==> config.mk <==
export PLATFORM = ihp-sg13g2
export DESIGN_NAME = axi_lite_master
export DESIGN_NICKNAME = d
export VERILOG_FILES = /design/src/rtl/axi_lite_pkg.sv /design/src/rtl/axi_lite_master.sv
export SDC_FILE = /design/constraint.sdc
export NUM_CORES = 1
export LEC_CHECK = 0
export BUFFER_PORTS_ARGS = -buffer_cell sg13g2_buf_2
export CAP_MARGIN = 20
export CELL_PAD_IN_SITES_DETAIL_PLACEMENT = 0
export CELL_PAD_IN_SITES_GLOBAL_PLACEMENT = 1
export CORE_MARGIN = 20
export CORE_UTILIZATION = 42
export CTS_CLUSTER_DIAMETER = 200
export DETAILED_ROUTE_END_ITERATION = 10
export GPL_ROUTABILITY_DRIVEN = 0
export HOLD_SLACK_MARGIN = 0.02
export PLACE_DENSITY = 0.94
export SLEW_MARGIN = 20
export SYNTH_ARGS = -nofsm -noshare
export SYNTH_HDL_FRONTEND = slang
export SYNTH_SLANG_ARGS = --single-unit
==> constraint.sdc <==
create_clock -name clk -period 1.6 [get_ports clk]
set_input_delay 0.32 -clock clk [delete_from_list [all_inputs] [get_ports clk]]
set_output_delay 0.32 -clock clk [all_outputs]
set_load 0.05 [all_outputs]
==> src/rtl/axi_lite_pkg.sv <==
// Shared AXI4-Lite definitions used by the CSR master and the CSR slave.
//   resp_t       : BRESP/RRESP encodings
//   mst_state_t  : axi_lite_master transaction state
//   PROT_DEFAULT : AxPROT value driven on every request
package axi_lite_pkg;

  typedef enum logic [1:0] {
    RESP_OKAY   = 2'b00,
    RESP_EXOKAY = 2'b01,
    RESP_SLVERR = 2'b10,
    RESP_DECERR = 2'b11
  } resp_t;

  typedef enum logic [2:0] {
    ST_IDLE,
    ST_WR_REQ,
    ST_WR_RESP,
    ST_RD_REQ,
    ST_RD_RESP,
    ST_RSP
  } mst_state_t;

  localparam logic [2:0] PROT_DEFAULT = 3'b000;

endpackage

==> src/rtl/axi_lite_master.sv <==
// Single-outstanding AXI4-Lite initiator driven by a cmd/rsp valid-ready pair.
//   clk, rst_n            : clock, asynchronous active-low reset
//   cmd_*                 : request in (write flag, address, data, strobes)
//   rsp_*                 : response out (read data, BRESP/RRESP, watchdog flag)
//   busy                  : a transaction is in flight or awaiting rsp_ready
//   m_axi_*               : AXI4-Lite master channels AW/W/B/AR/R
// A watchdog aborts a transaction that stalls for TIMEOUT_CYCLES cycles
// (0 disables it) and returns SLVERR with rsp_timeout set.
module axi_lite_master
  import axi_lite_pkg::*;
#(
  parameter int ADDR_WIDTH     = 8,
  parameter int DATA_WIDTH     = 32,
  parameter int TIMEOUT_CYCLES = 1024
) (
  input  logic                    clk,
  input  logic                    rst_n,
  input  logic                    cmd_valid,
  output logic                    cmd_ready,
  input  logic                    cmd_write,
  input  logic [ADDR_WIDTH-1:0]   cmd_addr,
  input  logic [DATA_WIDTH-1:0]   cmd_wdata,
  input  logic [DATA_WIDTH/8-1:0] cmd_wstrb,
  output logic                    rsp_valid,
  input  logic                    rsp_ready,
  output logic [DATA_WIDTH-1:0]   rsp_rdata,
  output logic [1:0]              rsp_resp,
  output logic                    rsp_timeout,
  output logic                    busy,
  output logic                    m_axi_awvalid,
  input  logic                    m_axi_awready,
  output logic [ADDR_WIDTH-1:0]   m_axi_awaddr,
  output logic [2:0]              m_axi_awprot,
  output logic                    m_axi_wvalid,
  input  logic                    m_axi_wready,
  output logic [DATA_WIDTH-1:0]   m_axi_wdata,
  output logic [DATA_WIDTH/8-1:0] m_axi_wstrb,
  input  logic                    m_axi_bvalid,
  output logic                    m_axi_bready,
  input  logic [1:0]              m_axi_bresp,
  output logic                    m_axi_arvalid,
  input  logic                    m_axi_arready,
  output logic [ADDR_WIDTH-1:0]   m_axi_araddr,
  output logic [2:0]              m_axi_arprot,
  input  logic                    m_axi_rvalid,
  output logic                    m_axi_rready,
  input  logic [DATA_WIDTH-1:0]   m_axi_rdata,
  input  logic [1:0]              m_axi_rresp
);

  localparam int CW    = (TIMEOUT_CYCLES > 1) ? $clog2(TIMEOUT_CYCLES) : 1;
  localparam int LIMIT = (TIMEOUT_CYCLES > 0) ? TIMEOUT_CYCLES - 1 : 0;

  mst_state_t state_q, state_d;

  logic [ADDR_WIDTH-1:0]   addr_q,  addr_d;
  logic [DATA_WIDTH-1:0]   wdata_q, wdata_d;
  logic [DATA_WIDTH/8-1:0] wstrb_q, wstrb_d;
  logic awvalid_q, awvalid_d, wvalid_q, wvalid_d, arvalid_q, arvalid_d;
  logic bready_q, bready_d, rready_q, rready_d;
  logic aw_done_q, aw_done_d, w_done_q, w_done_d;
  logic rsp_valid_q, rsp_valid_d, rsp_timeout_q, rsp_timeout_d;
  logic [1:0]              rsp_resp_q,  rsp_resp_d;
  logic [DATA_WIDTH-1:0]   rsp_rdata_q, rsp_rdata_d;
  logic [CW-1:0]           wd_cnt_q,    wd_cnt_d;

  logic aw_hs, w_hs, aw_fin, w_fin, wd_expire, timeout_hit;

  assign aw_hs  = awvalid_q & m_axi_awready;
  assign w_hs   = wvalid_q & m_axi_wready;
  assign aw_fin = aw_done_q | aw_hs;
  assign w_fin  = w_done_q | w_hs;
  // Counter holds the number of wait cycles already spent, so expiry on
  // LIMIT ends the transaction after exactly TIMEOUT_CYCLES wait cycles.
  assign wd_expire = (TIMEOUT_CYCLES != 0) && (wd_cnt_q == CW'(LIMIT));

  // State register
  always_ff @(posedge clk or negedge rst_n) begin
    if (!rst_n) state_q <= ST_IDLE;
    else        state_q <= state_d;
  end

  // Next-state logic; a completing handshake takes priority over expiry
  always_comb begin
    state_d = state_q;
    unique case (state_q)
      ST_IDLE:    if (cmd_valid) state_d = cmd_write ? ST_WR_REQ : ST_RD_REQ;
      ST_WR_REQ:  if (aw_fin && w_fin) state_d = ST_WR_RESP;
                  else if (wd_expire)  state_d = ST_RSP;
      ST_WR_RESP: if (m_axi_bvalid || wd_expire) state_d = ST_RSP;
      ST_RD_REQ:  if (m_axi_arready) state_d = ST_RD_RESP;
                  else if (wd_expire) state_d = ST_RSP;
      ST_RD_RESP: if (m_axi_rvalid || wd_expire) state_d = ST_RSP;
      ST_RSP:     if (rsp_ready) state_d = ST_IDLE;
      default:    state_d = ST_IDLE;
    endcase
  end

  // Output logic: next values of the registered outputs
  always_comb begin
    addr_d        = addr_q;
    wdata_d       = wdata_q;
    wstrb_d       = wstrb_q;
    awvalid_d     = awvalid_q;
    wvalid_d      = wvalid_q;
    arvalid_d     = arvalid_q;
    bready_d      = bready_q;
    rready_d      = rready_q;
    aw_done_d     = aw_done_q;
    w_done_d      = w_done_q;
    rsp_valid_d   = rsp_valid_q;
    rsp_timeout_d = rsp_timeout_q;
    rsp_resp_d    = rsp_resp_q;
    rsp_rdata_d   = rsp_rdata_q;
    wd_cnt_d      = wd_cnt_q;
    timeout_hit   = 1'b0;
    unique case (state_q)
      ST_IDLE: begin
        wd_cnt_d = '0;
        if (cmd_valid) begin
          addr_d    = cmd_addr;
          wdata_d   = cmd_wdata;
          wstrb_d   = cmd_wstrb;
          aw_done_d = 1'b0;
          w_done_d  = 1'b0;
          if (cmd_write) begin
            awvalid_d = 1'b1;
            wvalid_d  = 1'b1;
          end else begin
            arvalid_d = 1'b1;
          end
        end
      end
      ST_WR_REQ: begin
        wd_cnt_d = wd_cnt_q + CW'(1);
        if (aw_hs) begin
          awvalid_d = 1'b0;
          aw_done_d = 1'b1;
        end
        if (w_hs) begin
          wvalid_d = 1'b0;
          w_done_d = 1'b1;
        end
        if (aw_fin && w_fin) bready_d    = 1'b1;
        else if (wd_expire)  timeout_hit = 1'b1;
      end
      ST_WR_RESP: begin
        wd_cnt_d = wd_cnt_q + CW'(1);
        if (m_axi_bvalid) begin
          bready_d      = 1'b0;
          rsp_valid_d   = 1'b1;
          rsp_resp_d    = m_axi_bresp;
          rsp_rdata_d   = '0;
          rsp_timeout_d = 1'b0;
        end else if (wd_expire) begin
          timeout_hit = 1'b1;
        end
      end
      ST_RD_REQ: begin
        wd_cnt_d = wd_cnt_q + CW'(1);
        if (m_axi_arready) begin
          arvalid_d = 1'b0;
          rready_d  = 1'b1;
        end else if (wd_expire) begin
          timeout_hit = 1'b1;
        end
      end
      ST_RD_RESP: begin
        wd_cnt_d = wd_cnt_q + CW'(1);
        if (m_axi_rvalid) begin
          rready_d      = 1'b0;
          rsp_valid_d   = 1'b1;
          rsp_resp_d    = m_axi_rresp;
          rsp_rdata_d   = m_axi_rdata;
          rsp_timeout_d = 1'b0;
        end else if (wd_expire) begin
          timeout_hit = 1'b1;
        end
      end
      ST_RSP: if (rsp_ready) rsp_valid_d = 1'b0;
      default: ;
    endcase
    if (timeout_hit) begin
      awvalid_d     = 1'b0;
      wvalid_d      = 1'b0;
      arvalid_d     = 1'b0;
      bready_d      = 1'b0;
      rready_d      = 1'b0;
      rsp_valid_d   = 1'b1;
      rsp_timeout_d = 1'b1;
      rsp_resp_d    = RESP_SLVERR;
      rsp_rdata_d   = '0;
    end
  end

  always_ff @(posedge clk or negedge rst_n) begin
    if (!rst_n) begin
      addr_q        <= '0;
      wdata_q       <= '0;
      wstrb_q       <= '0;
      awvalid_q     <= 1'b0;
      wvalid_q      <= 1'b0;
      arvalid_q     <= 1'b0;
      bready_q      <= 1'b0;
      rready_q      <= 1'b0;
      aw_done_q     <= 1'b0;
      w_done_q      <= 1'b0;
      rsp_valid_q   <= 1'b0;
      rsp_timeout_q <= 1'b0;
      rsp_resp_q    <= '0;
      rsp_rdata_q   <= '0;
      wd_cnt_q      <= '0;
    end else begin
      addr_q        <= addr_d;
      wdata_q       <= wdata_d;
      wstrb_q       <= wstrb_d;
      awvalid_q     <= awvalid_d;
      wvalid_q      <= wvalid_d;
      arvalid_q     <= arvalid_d;
      bready_q      <= bready_d;
      rready_q      <= rready_d;
      aw_done_q     <= aw_done_d;
      w_done_q      <= w_done_d;
      rsp_valid_q   <= rsp_valid_d;
      rsp_timeout_q <= rsp_timeout_d;
      rsp_resp_q    <= rsp_resp_d;
      rsp_rdata_q   <= rsp_rdata_d;
      wd_cnt_q      <= wd_cnt_d;
    end
  end

  assign cmd_ready     = (state_q == ST_IDLE);
  assign busy          = (state_q != ST_IDLE);
  assign rsp_valid     = rsp_valid_q;
  assign rsp_rdata     = rsp_rdata_q;
  assign rsp_resp      = rsp_resp_q;
  assign rsp_timeout   = rsp_timeout_q;
  assign m_axi_awvalid = awvalid_q;
  assign m_axi_awaddr  = addr_q;
  assign m_axi_awprot  = PROT_DEFAULT;
  assign m_axi_wvalid  = wvalid_q;
  assign m_axi_wdata   = wdata_q;
  assign m_axi_wstrb   = wstrb_q;
  assign m_axi_bready  = bready_q;
  assign m_axi_arvalid = arvalid_q;
  assign m_axi_araddr  = addr_q;
  assign m_axi_arprot  = PROT_DEFAULT;
  assign m_axi_rready  = rready_q;

endmodule
==> Yosys cells after proc, flatten, opt, wreduce, memory -nomap -nowiden <==
Cells that the tools add are included.
W data, S select, Z words.
{ "word_totals": {"regBits": 100, "in_bits": 90, "output_inout_bits": 101, "elab_cells": 125} }
{ "op_classes": {"add_sub_neg": 1, "eq_ne": 22, "muxes": 57, "n_bitwise": 4, "n_reduce_logical": 25} }
{ "op_table": {"columns": ["cell", "count"], "rows": [
  ["$mux W32", 3],
  ["$pmux W32 S2", 1],
  ["$mux W1", 29],
  ["$mux W3", 7],
  ["$ne A3 B3 Y1 const B", 7],
  ["$pmux W10 S2", 1],
  ["$reduce_and A4 Y1", 5],
  ["$pmux W3 S6", 1],
  ["$reduce_bool A3 Y1", 6],
  ["$pmux W1 S2", 8],
  ["$reduce_and A3 Y1", 5],
  ["$ne A2 B2 Y1 const B", 6],
  ["$add A10 B1 Y10 const B", 1],
  ["$eq A10 B10 Y1 const B", 1],
  ["$mux W2", 4],
  ["$eq A3 B2 Y1 const B", 2],
  ["$eq A3 B3 Y1 const B", 2],
  ["$ne A3 B2 Y1 const B", 2],
  ["$pmux W1 S4", 1],
  ["$pmux W2 S2", 1],
  ["$reduce_bool A2 Y1", 2],
  ["$reduce_bool A4 Y1", 1],
  ["$reduce_or A4 Y1", 1],
  ["$eq A3 B1 Y1 const B", 1],
  ["8 further kinds", 11]
]} }

==> Depth between registers and ports, before layout <==
Gate-level depths: netlist of the first run.
{ "depth": {"ltp_word": 7, "depth_mapped": 8, "ltp_nobuf": 5} }

==> Worst setup path after synthesis of the first run <==
Ideal clock, no wire load.
{ "synth_path": {"path_kind": "flip-flop to flip-flop", "start": "register wvalid_q, in the netlist m_axi_wvalid", "end": "register rsp_rdata_q[21], in the netlist rsp_rdata[21]", "setup_time_ns": 0.123, "t_arrival_ns": 1.095, "required_ns": 1.477, "path_slack_ns": 0.382, "stages_incl_launch_ff": 8, "path_buffers": 2, "synth_period_minus_slack_ns": 1.218, "path_cell_list": "dfrbpq_1 -> a21oi_1 -> or2_1 -> a221oi_1 -> nor2_2 -> buf_4 -> buf_8 -> nor2_1"} }
{ "synth_between": {"elab_chain_cells": 7, "word_cells_on_any_way": 10, "cone_classes": "2 x eq/ne; 3 x mux; 2 x bitwise; 3 x reduce/logical"} }
{ "synth_rtl": {"columns": ["element", "line", "source"], "rows": [
  ["start, declared", "axi_lite_master.sv:59", "logic awvalid_q, awvalid_d, wvalid_q, wvalid_d, arvalid_q, arvalid_d;"],
  ["start signal, assigned", "axi_lite_master.sv:218", "wvalid_q <= wvalid_d;"],
  ["$and A1 B1 Y1 *", "axi_lite_master.sv:70", "assign w_hs = wvalid_q & m_axi_wready;"],
  ["$or A1 B1 Y1 *", "axi_lite_master.sv:72", "assign w_fin = w_done_q | w_hs;"],
  ["$logic_and A1 B1 Y1 *", "axi_lite_master.sv:144", "if (aw_fin && w_fin) bready_d = 1'b1;"],
  ["$mux W1 *", "axi_lite_master.sv:144", null],
  ["$pmux W1 S4 *", "axi_lite_master.sv:117", "unique case (state_q)"],
  ["$ne A3 B3 Y1 (no source line) or $reduce_bool A3 Y1 (tied branches)", null, null],
  ["$reduce_and A3 Y1 (no source line)", null, null],
  ["end signal, assigned", "axi_lite_master.sv:227", "rsp_rdata_q <= rsp_rdata_d;"],
  ["end, declared", "axi_lite_master.sv:64", "logic [DATA_WIDTH-1:0] rsp_rdata_q, rsp_rdata_d;"]
]} }
Every way passes the cells marked *; elsewhere a longest branch is shown, timed or not.
A chain may end at the register's enable or synchronous reset.

==> Worst setup path after layout of the first run <==
{ "layout_path": {"start": "register state_q[0]", "end": "output busy"} }
{ "layout_between": {"elab_chain_cells": 1} }
{ "layout_rtl": {"columns": ["element", "line", "source"], "rows": [
  ["start, declared", "axi_lite_master.sv:54", "mst_state_t state_q, state_d;"],
  ["start signal, assigned", "axi_lite_master.sv:80", "else state_q <= state_d;"],
  ["$reduce_bool A3 Y1", "axi_lite_master.sv:233", "assign busy = (state_q != ST_IDLE);"],
  ["end, declared", "axi_lite_master.sv:29", "output logic busy,"]
]} }
Every way passes these cells.

==> results.json, run 1 <==
{
  "status": "complete, but fails checks",
  "failed_checks": "fanout limit",
  "cts-htree-levels": 4,
  "rr_endpoint": "rsp_rdata[6]$_DFFE_PN0P_",
  "cts-root-buf": "buf_4",
  "whs_path_depth": 3,
  "die_h_um": 178,
  "worstSetupPathType": "reg -> out",
  "postPlaceCellArea_um2": 9710,
  "yosys.cell_types.count": 29,
  "n_fill_cell": 968,
  "clockBufferDepth": 2,
  "skew_ns": 0.00421,
  "drv_fanout": 1,
  "cts_tree": "done",
  "grt_pass1_wl_mm": 27.3,
  "grt_max_degree": 17,
  "cts_buffers": 17,
  "syn_area_um2": 7970,
  "clock_latency_ns": 0.33,
  "r2r_cells": 7,
  "tightest_slew_ns": 0.289,
  "syn_area_per_cell_um2": 21.4,
  "die_area_um2": 31600,
  "startpoint": "state_q[0]$_DFFE_PN0P_",
  "syn_inst": 373,
  "setup-violations-final": 0,
  "first_pass_iters": 4,
  "vias_per_cell": 5.75,
  "grt_util_all_layers": 0.0772,
  "max_cap_violations": 0,
  "synth_top_area_cell": "dfrbpq_1",
  "arrival_ns": 1.14,
  "num_rows": 35,
  "r2r-start": "state_q[2]$_DFFE_PN0P_",
  "synthFlopType": "dfrbpq_1",
  "fin_crit_ns": 1.46,
  "antenna_found_initial": 0,
  "grt_pass1_vias": 3698,
  "synth_area_leaders": "dfrbpq_1 62%, mux2_1 11%, a22oi_1 5.0%, nor2_1 4.3%, buf_8 2.4%",
  "start_util": 0.439,
  "synth_top_area_frac": 0.615,
  "route.detailed.drc": 0,
  "rsz0062_at_grt": "false",
  "io_buffers": 184,
  "wirelength_mm": 18.6,
  "hold_class": "in -> reg",
  "relSlewSlack": 0.885,
  "cp_data_required_time_ns": 1.28,
  "rrSetupSlack_ns": 0.15,
  "final.setup.tns_ns": 0,
  "final_design_area_no_fill_um2": 10200,
  "yosysSeqAreaShare": 0.615,
  "start_kind": "flop",
  "coreArea_um2": 18200,
  "leakage_nw": 568,
  "netlist_top_cells_count": "100 x dfrbpq_1, 48 x mux2_1, 47 x nor2_1",
  "syn_to_final_growth_pct": 27.7,
  "period_share": 0.915,
  "wl_per_cell_um": 30.4,
  "hold_start": "m_axi_rdata[10]",
  "peakVddDrop_v": 0.0126,
  "die_w_um": 178,
  "p_per_area_nw_per_um2": 1060,
  "nNetsFinal": 692,
  "critPathCaptureType": "primary output",
  "antennaDiodeCount": 0,
  "route.vias.total": 3519,
  "dp_hpwl_mm": 15.3,
  "yosysMostFrequentCell": "dfrbpq_1",
  "grt-ovfl-total": 0,
  "ys_ff_latch": 100,
  "drtIter0Drc": 145,
  "worst_slack_ns": 0.136,
  "preCtsSetupSlack_ns": 0.120,
  "timing.fmax_ghz": 0.683,
  "ant_nets": 0,
  "n_tap_cell": 0,
  "drive_gt1_frac": 0.351,
  "clk_pin_slew_ns": 0.04,
  "p_total_mw": 10.8,
  "path_max_fanout": 7,
  "io_pins": 191,
  "hold_buffers": 0,
  "setup.worst_path.end": "busy",
  "hold_violations": 0,
  "maxSlewViolCount": 0,
  "cts_sinks": 100,
  "yosysWarnings": 1
}
cells by family after synthesis:
group | count (synthesis) | share of synthesized area
buf+inv | 42 | 0.0583
compound gates | 72 | 0.0941
xor+xnor | 7 | 0.0128
simple gates | 103 | 0.109
flops | 100 | 0.615
other cells | 1 | 0.000911
mux | 48 | 0.109
per-stage QoR:
stage,utilization,hold slack (ns),std cells
after floorplan,-,0.272,378
after global placement,0.535,0.278,583
after detailed placement,0.535,0.283,583
after CTS,0.560,0.152,612
after global routing,0.560,0.138,612
final,0.560,0.166,612
placed cells by master (no fill, tap or decap):
cell type  instances
a21o_1             4
a21oi_1           17
a221oi_1           3
a22oi_1           37
and2_1             4
and3_1             2
and4_1             3
buf_1             47
buf_2            191
buf_4              1
buf_8             19
dfrbpq_1         100
inv_1             18
mux2_1            48
nand2_1           11
nand2b_1           3
nand3_1            5
nand4_1            2
nor2_1            47
nor2_2             2
nor2b_1           11
nor2b_2            1
nor3_1             6
nor3_2             1
o21ai_1           11
or2_1              5
tielo              6
xnor2_1            2
xor2_1             5
how the worst min path moves through the flow:
stage,end,slack (ns)
3_3_place_gp,m_axi_arvalid$_DFFE_PN0P_,0.28
3_5_place_dp,m_axi_arvalid$_DFFE_PN0P_,0.28
2_1_floorplan,wd_cnt_q[1]$_DFFE_PN0P_,0.27
6_report,rsp_rdata[10]$_DFFE_PN0P_,0.17
4_1_cts,rsp_rdata[12]$_DFFE_PN0P_,0.15
5_1_grt,rsp_rdata[23]$_DFFE_PN0P_,0.14
power breakdown:
group	total (mW)	internal, mW	switching, mW
logic	4.18	1.41	2.76
clock network	1.40	0.777	0.625
registers	5.20	4.80	0.403
routing by layer:
metal,routed length (um),vias up,global-route usage
Metal5,0,-,0
Metal4,166,0,0.000144
Metal3,8030,33,0.118
Metal2,10400,1648,0.201
Metal1,-,1838,-
timing repair:
item | CTS | global route
setup buffers | 0 | 0
gates resized for setup | 0 | 1
setup endpoints to repair | 0 | 1
worst max-delay path, stage by stage (launching register included):
cell and delay (ns):
dfrbpq_1 0.24, buf_2 0.14, nor3_2 0.11, buf_2 0.14
inv_1 0.05, buf_2 0.14
area by class of cell:
| cell class | instances | area (um2) | area share |
|---|---|---|---|
| sequential | 100 | 4900 | 0.482 |
| multi-input combinational | 230 | 2590 | 0.255 |
| timing repair buffer | 241 | 2140 | 0.211 |
| clock buffer | 17 | 392 | 0.0385 |
| clock inverter | 12 | 65.3 | 0.00642 |
| tie | 6 | 43.5 | 0.00428 |
| inverter | 6 | 32.7 | 0.00321 |
state kept, by name (all words and copies together) (netlist names):
register	cells
m_axi_wstrb	4
m_axi_wvalid	1
rsp_rdata	32
m_axi_araddr	8
m_axi_arvalid	1
m_axi_bready	1
w_done_q	1
rsp_timeout	1
aw_done_q	1
m_axi_awvalid	1
rsp_valid	1
rsp_resp	2
state_q	3
m_axi_wdata	32
m_axi_rready	1
wd_cnt_q	10
(Power assumes the default switching activity.)
==> run 2: changes to the inputs <==
Settings changed: GPL_TIMING_DRIVEN from default to 0.
==> run 2 against run 1 <==
Against the previous run: maximum frequency fell by 5.6%; die area stayed put; critical endpoint is now wd_cnt_q[0]$_DFFE_PN0P_; utilization is 2.5 points higher; clock power barely moved; critical path type is now reg -> reg; via count grew 7.2%; the flow still finishes with violations (fanout limit); clock skew fell by 0.00093 ns; largest cell class unchanged; sequential power is 0.8% lower.
==> results.json, run 2 (synthesis gave the netlist of run 1 again) <==
{
  "r2r_cells": 16,
  "maxSlewViolCount": 0,
  "cts-htree-levels": 4,
  "io_buffers": 184,
  "drv_fanout": 1,
  "syn_to_final_growth_pct": 33.3,
  "dp_hpwl_mm": 15.8,
  "tightest_slew_ns": 0.275,
  "grt_pass1_vias": 3891,
  "num_rows": 35,
  "drtIter0Drc": 146,
  "antenna_found_initial": 0,
  "clk_pin_slew_ns": 0.04,
  "placed_cells": 600,
  "die_w_um": 178,
  "grt_pass1_wl_mm": 28.9,
  "setup-violations-final": 0,
  "setup.worst_path.end": "wd_cnt_q[0]$_DFFE_PN0P_",
  "antennaDiodeCount": 0,
  "n_tap_cell": 0,
  "path_max_fanout": 8,
  "wl_per_cell_um": 30.3,
  "die_h_um": 178,
  "coreArea_um2": 18200,
  "cts-root-buf": "buf_4",
  "start_kind": "flop",
  "period_share": 0.969,
  "grt-ovfl-total": 0,
  "startpoint": "state_q[1]$_DFFE_PN0P_",
  "failed_checks": "fanout limit",
  "io_pins": 191,
  "worst_slack_ns": 0.0493,
  "skew_ns": 0.00328,
  "wirelength_mm": 19.7,
  "hold_violations": 0,
  "layoutNonFillerInstCount": 649,
  "p_per_area_nw_per_um2": 1040,
  "cp_data_required_time_ns": 1.82,
  "arrival_ns": 1.77,
  "hold_class": "in -> reg",
  "cts_buffers": 17,
  "final_core_util": 0.585,
  "r2r-start": "state_q[1]$_DFFE_PN0P_",
  "preCtsSetupSlack_ns": -0.299,
  "ant_nets": 0,
  "timing.fmax_ghz": 0.645,
  "cts_sinks": 100,
  "route.detailed.drc": 0,
  "hold_buffers": 0,
  "start_util": 0.439,
  "worstSetupPathType": "reg -> reg",
  "critPathCaptureType": "flop",
  "peakVddDrop_v": 0.0113,
  "rrSetupSlack_ns": 0.05,
  "status": "complete, but fails checks",
  "fin_crit_ns": 1.55,
  "rr_endpoint": "wd_cnt_q[0]$_DFFE_PN0P_",
  "vias_per_cell": 5.81,
  "die_area_um2": 31600,
  "max_cap_violations": 0,
  "nNetsFinal": 729,
  "leakage_nw": 551,
  "final_common_cell": "buf_2",
  "route.vias.total": 3771,
  "relSlewSlack": 0.890,
  "grt_max_degree": 17,
  "clockBufferDepth": 2,
  "clock_latency_ns": 0.33,
  "drive_gt1_frac": 0.374,
  "first_pass_iters": 4,
  "most-common-layout-cells": "202 x buf_2, 99 x dfrbpq_1, 58 x buf_1",
  "grt_util_all_layers": 0.0822,
  "cts_tree": "done"
}
[run 2: where the power goes]
part / internal [mW] / switching (mW)
combinational: 1.61 / 2.87
clock: 0.777 / 0.634
sequential: 4.80 / 0.366
[run 2: area by class of cell]
cell class	instances	area, um2
Buffer	36	434
Inverter	6	32.7
Sequential cell	100	4900
Timing Repair Buffer	242	2150
Clock buffer	17	392
Tie cell	6	43.5
Multi-Input combinational cell	230	2600
Clock inverter	12	65.3
Fill cell	941	7540
[run 2: critical path, stage by stage, from the launching register on]
cell and delay, ns:
dfrbpq_2 0.19, buf_4 0.08, buf_4 0.09, nor3_2 0.14, buf_1 0.11, buf_1 0.06, buf_1 0.06, buf_1 0.08
buf_1 0.07, buf_1 0.06, buf_1 0.07, buf_1 0.07, buf_1 0.07, buf_1 0.07, buf_1 0.07, nor3_1 0.04
a21o_1 0.11
[run 2: per-layer routing]
| metal | wire [um] | global-route usage | share of wire | vias up |
|---|---|---|---|---|
| Metal5 | 10 | 0 | 0.00051 | - |
| Metal4 | 353 | 0 | 0.018 | 4 |
| Metal3 | 8490 | 0.127 | 0.43 | 79 |
| Metal2 | 10800 | 0.211 | 0.55 | 1774 |
| Metal1 | - | - | - | 1914 |
[run 2: worst min path at each step]
| stage | endpoint | start | slack (ns) | depth (start not counted) |
|---|---|---|---|---|
| final | rsp_rdata[30]$_DFFE_PN0P_ | m_axi_rdata[30] | 0.17 | 3 |
| after global routing | rsp_rdata[5]$_DFFE_PN0P_ | m_axi_rdata[5] | 0.14 | 3 |
| after CTS | rsp_rdata[10]$_DFFE_PN0P_ | m_axi_rdata[10] | 0.15 | 3 |
| after detailed placement | m_axi_arvalid$_DFFE_PN0P_ | m_axi_arvalid$_DFFE_PN0P_ | 0.28 | 2 |
| after global placement | m_axi_arvalid$_DFFE_PN0P_ | m_axi_arvalid$_DFFE_PN0P_ | 0.28 | 2 |
| after floorplan | wd_cnt_q[1]$_DFFE_PN0P_ | wd_cnt_q[1]$_DFFE_PN0P_ | 0.27 | 2 |
[run 2: through the flow]
step | power, mW | setup TNS (ns) | hold slack, ns | cell area (um2)
detailed placement | 9.54 | -11.70 | 0.275 | 9950
CTS | 11.0 | 0 | 0.152 | 10500
floorplan | 8.15 | 0 | 0.272 | 8000
finish | 11.1 | 0 | 0.167 | 10600
global route | 11.5 | -0.134 | 0.137 | 10600
global placement | 9.39 | -15.77 | 0.278 | 9670
[run 2: what timing repair did]
item                       4_1_cts  5_1_grt
cloned                           0        0
setup endpoints to repair       68       59
pin swaps                        1        3
setup buffers                    4       16
resized for setup               13       11
